`src/rtl/note_scheduler.sv`:
```
// Timed note sequencer/arbiter feeding the audio block: SFX beats BGM, rests are inserted between notes.
// Optional feature macro: SFX_PREEMPT_EN (an SFX request may cut short a BGM note in HOLD).
module note_scheduler #(
    parameter int TICK_DIV = 1_000_000,
    parameter int DUR_W    = 8
) (
    input  logic             clk,
    input  logic             rstn,
    input  logic             bgm_valid,
    input  logic [3:0]       bgm_note,
    input  logic [DUR_W-1:0] bgm_dur,
    output logic             bgm_ready,
    input  logic             sfx_valid,
    input  logic [3:0]       sfx_note,
    input  logic [DUR_W-1:0] sfx_dur,
    output logic             sfx_ready,
    output logic [3:0]       note,
    output logic             note_en,
    output logic             busy,
    output logic             src
);

    typedef enum logic [1:0] {IDLE, LOAD, FIRE, HOLD} state_t;

    localparam int            PW       = (TICK_DIV > 1) ? $clog2(TICK_DIV) : 1;
    localparam logic [PW-1:0] PRE_LAST = PW'(TICK_DIV - 1);

    state_t             state_q, state_d;
    logic [3:0]         note_q, note_d;
    logic               src_q, src_d;
    logic               note_en_q, note_en_d;
    logic               silent_q, silent_d;
    logic [DUR_W-1:0]   dcnt_q, dcnt_d;
    logic [PW-1:0]      pre_q, pre_d;

    // A zero-length request still sounds for one full tick.
    function automatic logic [DUR_W-1:0] dur_ticks(input logic [DUR_W-1:0] d);
        return (d == '0) ? DUR_W'(1) : d;
    endfunction

    always_comb begin
        state_d   = state_q;
        note_d    = note_q;
        src_d     = src_q;
        note_en_d = 1'b0;
        silent_d  = silent_q;
        dcnt_d    = dcnt_q;
        pre_d     = pre_q;
        bgm_ready = 1'b0;
        sfx_ready = 1'b0;

        case (state_q)
            IDLE: begin
                if (sfx_valid) begin
                    sfx_ready = 1'b1;
                    note_d    = sfx_note;
                    src_d     = 1'b1;
                    dcnt_d    = dur_ticks(sfx_dur);
                    silent_d  = 1'b0;
                    state_d   = LOAD;
                end else begin
                    bgm_ready = 1'b1;
                    if (bgm_valid) begin
                        note_d   = bgm_note;
                        src_d    = 1'b0;
                        dcnt_d   = dur_ticks(bgm_dur);
                        silent_d = 1'b0;
                        state_d  = LOAD;
                    end else if (!silent_q) begin
                        // Gap in the stream: play one rest so the previous note stops.
                        note_d   = 4'h0;
                        silent_d = 1'b1;
                        state_d  = LOAD;
                    end
                end
            end
            LOAD: begin
                note_en_d = 1'b1;
                state_d   = FIRE;
            end
            FIRE: begin
                pre_d   = '0;
                state_d = silent_q ? IDLE : HOLD;
            end
            HOLD: begin
                if (pre_q == PRE_LAST) begin
                    pre_d  = '0;
                    dcnt_d = dcnt_q - DUR_W'(1);
                    if (dcnt_q == DUR_W'(1)) begin
                        state_d = IDLE;
                    end
                end else begin
                    pre_d = pre_q + PW'(1);
                end
`ifdef SFX_PREEMPT_EN
                if (!src_q) begin
                    sfx_ready = sfx_valid;
                    if (sfx_valid) begin
                        note_d   = sfx_note;
                        src_d    = 1'b1;
                        dcnt_d   = dur_ticks(sfx_dur);
                        silent_d = 1'b0;
                        state_d  = LOAD;
                    end
                end
`endif
            end
            default: state_d = IDLE;
        endcase

        if (!rstn) begin
            bgm_ready = 1'b0;
            sfx_ready = 1'b0;
        end
    end

    always_ff @(posedge clk) begin
        if (!rstn) begin
            state_q   <= IDLE;
            note_q    <= 4'h0;
            src_q     <= 1'b0;
            note_en_q <= 1'b0;
            silent_q  <= 1'b1;
        end else begin
            state_q   <= state_d;
            note_q    <= note_d;
            src_q     <= src_d;
            note_en_q <= note_en_d;
            silent_q  <= silent_d;
        end
    end

    always_ff @(posedge clk) begin
        dcnt_q <= dcnt_d;
        pre_q  <= pre_d;
    end

    assign note    = note_q;
    assign note_en = note_en_q;
    assign src     = src_q;
    assign busy    = (state_q != IDLE);

endmodule

```
`config.mk`:
```
export PLATFORM = asap7
export DESIGN_NAME = note_scheduler
export DESIGN_NICKNAME = d
export VERILOG_FILES = /design/src/rtl/note_scheduler.sv
export SDC_FILE = /design/constraint.sdc
export NUM_CORES = 1
export LEC_CHECK = 0
export BUFFER_PORTS_ARGS = -buffer_cell BUFx2_ASAP7_75t_R
export CORE_AREA = 0.5 0.5 10.4 10.6
export CORNER = TC
export CTS_BUF_LIST = BUFx8_ASAP7_75t_R BUFx16f_ASAP7_75t_R
export DETAILED_ROUTE_END_ITERATION = 12
export DIE_AREA = 0 0 10.9 11.1
export PLACE_DENSITY_LB_ADDON = 0.2
export SETUP_SLACK_MARGIN = 50.0
export SKIP_LAST_GASP = 1
export SLEW_MARGIN = 20
export SYNTH_ARGS = -nofsm -noshare
export SYNTH_HDL_FRONTEND = slang
export SYNTH_SLANG_ARGS = --single-unit
```
`constraint.sdc`:
```
# times in ps, capacitances in fF
create_clock -name clk -period 440 [get_ports clk]
set_clock_uncertainty 10 [all_clocks]
set_input_delay 66 -clock clk [delete_from_list [all_inputs] [get_ports clk]]
set_output_delay 66 -clock clk [all_outputs]
set_load 3 [all_outputs]
```
==> results.json <==
{
  "status": "completed",
  "holdBufCountCts": 0,
  "cp-end-kind": "flop",
  "fin_crit_sh_pct": 75.5,
  "hp-class": "in -> reg",
  "rsz0062_at_grt": "no",
  "grtUsagem2_pct": 15.7,
  "crit_required_ps": 466,
  "max_stage_delay_ps": 74,
  "overflow": 0,
  "ys.flop_type": "DFFHQNx1",
  "ir_drop_uv": 2510,
  "cts_tree": "done",
  "gp_congestion": 0.519,
  "fillers": 489,
  "grt_usage_pct": 6.90,
  "drt_iter0_drc": 101,
  "detail-route-antenna-nets": 0,
  "slowest_stage": "OR5x2",
  "drtPass1Iterations": 6,
  "max_slew.worst_pin.slew_ps": 112,
  "portBuffers": 36,
  "hold_violations": 0,
  "final_cells": 386,
  "num_io_pins": 37,
  "fin_nets": 339,
  "preCtsSetupSlack_ps": 105,
  "netlist_area_um2": 33.5,
  "async_flop_share_pct": 0,
  "num_rows": 37,
  "drive_gt1_share_pct": 32.4,
  "critPathBufInv": 0,
  "yosysWarnings": 1,
  "crit_fanout": 10,
  "cts_sinks": 37,
  "cap_violations": 0,
  "post_cts_resized": 0,
  "busiest_layer": "M2",
  "powerDensity_mw_per_mm2": 10100,
  "postCtsSetupBuffers": 0,
  "ys_seq_area_share_pct": 32.2,
  "cts_buffers": 5,
  "fin_tns_setup_ps": 0,
  "grt_max_degree": 24,
  "dp_cells": 378,
  "core_area_um2": 98.2,
  "use_m4_pct": 2.53,
  "htree_levels": 2,
  "grt_pass1_wl_um": 1110,
  "via_per_inst": 6.84,
  "fp.dieW_um": 10.9,
  "yosysMostFrequentCell": "INVx1",
  "clk_latency_ps": 49,
  "leakage_nw": 32.2,
  "netlist_instances": 280,
  "maxSlewViolCount": 0,
  "grtUsagem3_pct": 13.8,
  "synth_top_area_share_pct": 32.2,
  "syn_area_per_cell_um2": 0.120,
  "vias": 2642,
  "cts.clk_slew.worst_paths_ps": 19,
  "drc": 0,
  "p_total_uw": 392,
  "netlist_top_cells_area": "DFFHQNx1 (32%), AO21x1 (6.5%), INVx1 (5.1%), AND2x2 (5.0%), OR3x1 (4.2%)",
  "dieArea_um2": 121,
  "syn_to_final_growth_pct": 15.2,
  "setup_ws_ps": 108,
  "diodes": 0,
  "start_kind": "flop",
  "path_delay_family": "simple AND/OR/NAND/NOR gates",
  "final_core_util_pct": 39.4,
  "cts-root-buf": "BUFx8",
  "die_h_um": 11.1,
  "relSlewSlack_pct": 64.9,
  "setup_viol": 0,
  "start_util_pct": 34.2,
  "fin_crit_ps": 332,
  "synth.distinct_cells": 34,
  "yosysTopAreaCell": "DFFHQNx1",
  "synth_commonest_cells": "INVx1 (39), DFFHQNx1 (37), AO21x1 (25)",
  "critPathArrivalTime_ps": 358,
  "max_freq_mhz": 3010,
  "path_cells": "OR4x1, OR2x2, OR5x2, NAND2x2, AO221x1",
  "totalWireLength_um": 669,
  "drt-wirelength-per-cell_um": 1.73,
  "crit_type": "reg -> reg",
  "syn_nets": 308,
  "dp_hpwl_um": 486,
  "ys_ff_latch": 37,
  "grt_pass1_vias": 2524,
  "cts_buffer_depth": 2
}
## per-layer routing
layer	vias up	part of all wire [%]	wire length [um]
M6	0	0	0
M2	1437	43	290
M7	-	0	0
M4	12	7.3	49
M5	0	1.2	8
M3	113	48	321
M1	1080	-	-
## flip-flops by register name, summed over array words and instances, names as in the netlist
name      flops
dcnt_q        8
note          4
note_en       1
pre_q        20
silent_q      1
src           1
state_q       2
## final timing paths
path	start	endpoint	slack (ps)	depth (start not counted)
hold / removal	rstn	silent_q	29	2
setup reg to reg	pre_q[0]	dcnt_q[0]	108	5
setup / recovery	pre_q[0]	dcnt_q[0]	108	5
hold reg to reg	pre_q[14]	pre_q[14]	57	1
## worst reg2reg max path, stage by stage, from the launching register on
cell	delay [ps]
DFFHQNx1	69
OR4x1	63
OR2x2	37
OR5x2	74
NAND2x2	31
AO221x1	37
## power breakdown
part           leakage, nW  switching [mW]  total [mW]  internal [mW]
sequential            8.28          0.0312       0.174          0.143
clock                 1.91          0.0395      0.0959         0.0564
combinational         22.0          0.0617       0.122         0.0601
## placed cells by master (no fill, tap or decap)
cell type and n:
AND2x2 19, OA21x2 8, OR3x1 16, AOI211x1 1, BUFx3 3, OA31x2 1, OA222x2 1, OAI21x1 8
AND4x1 8, AO21x2 1, AND4x2 1, NOR2x1 15, AND5x1 8, DFFHQNx1 37, OA211x2 7, OR4x2 1
INVx2 1, OR5x1 3, BUFx16f 1, AO21x1 25, OR5x2 1, NAND2x2 1, OR4x1 6, OR2x2 9
AO22x1 7, INVx6 1, BUFx2 36, AND3x1 8, BUFx8 5, AOI21x1 3, INVx1 39, NAND2x1 7
AO32x1 7, NOR3x1 2, AOI22x1 2, XNOR2x2 1, AO221x1 9, OA22x2 3
## logic make-up (layout without fill, tap and decap cells)
| kind of cell | after synthesis | count (layout) | synth area share [%] |
|---|---|---|---|
| AOI/OAI and AO/OA | 83 | 83 | 28.5 |
| DFF | 37 | 37 | 32.2 |
| xor gates and xnor gates | 1 | 1 | 0.478 |
| buffers and inverters | 54 | 86 | 9.00 |
| and+or+nand+nor | 105 | 105 | 29.9 |
## final cells by class
type | count | area [um2] | area share, %
clock inverters | 2 | 0.175 | 0.453
well taps | 74 | 2.16 | 5.58
flip-flops and latches | 37 | 10.8 | 27.9
repair buffers | 39 | 2.89 | 7.47
multi-input cells | 189 | 19.7 | 51.1
inverters | 39 | 1.71 | 4.42
clock buffers | 6 | 1.20 | 3.09
## through the flow
step,area (um2),hold slack (ps)
2_1_floorplan,33.5,51.5
3_3_place_gp,37.3,56.0
3_5_place_dp,37.3,56.5
4_1_cts,38.6,30.3
5_1_grt,38.6,30.6
6_report,38.6,29.0
No activity file was read; power rests on OpenSTA's default activity.
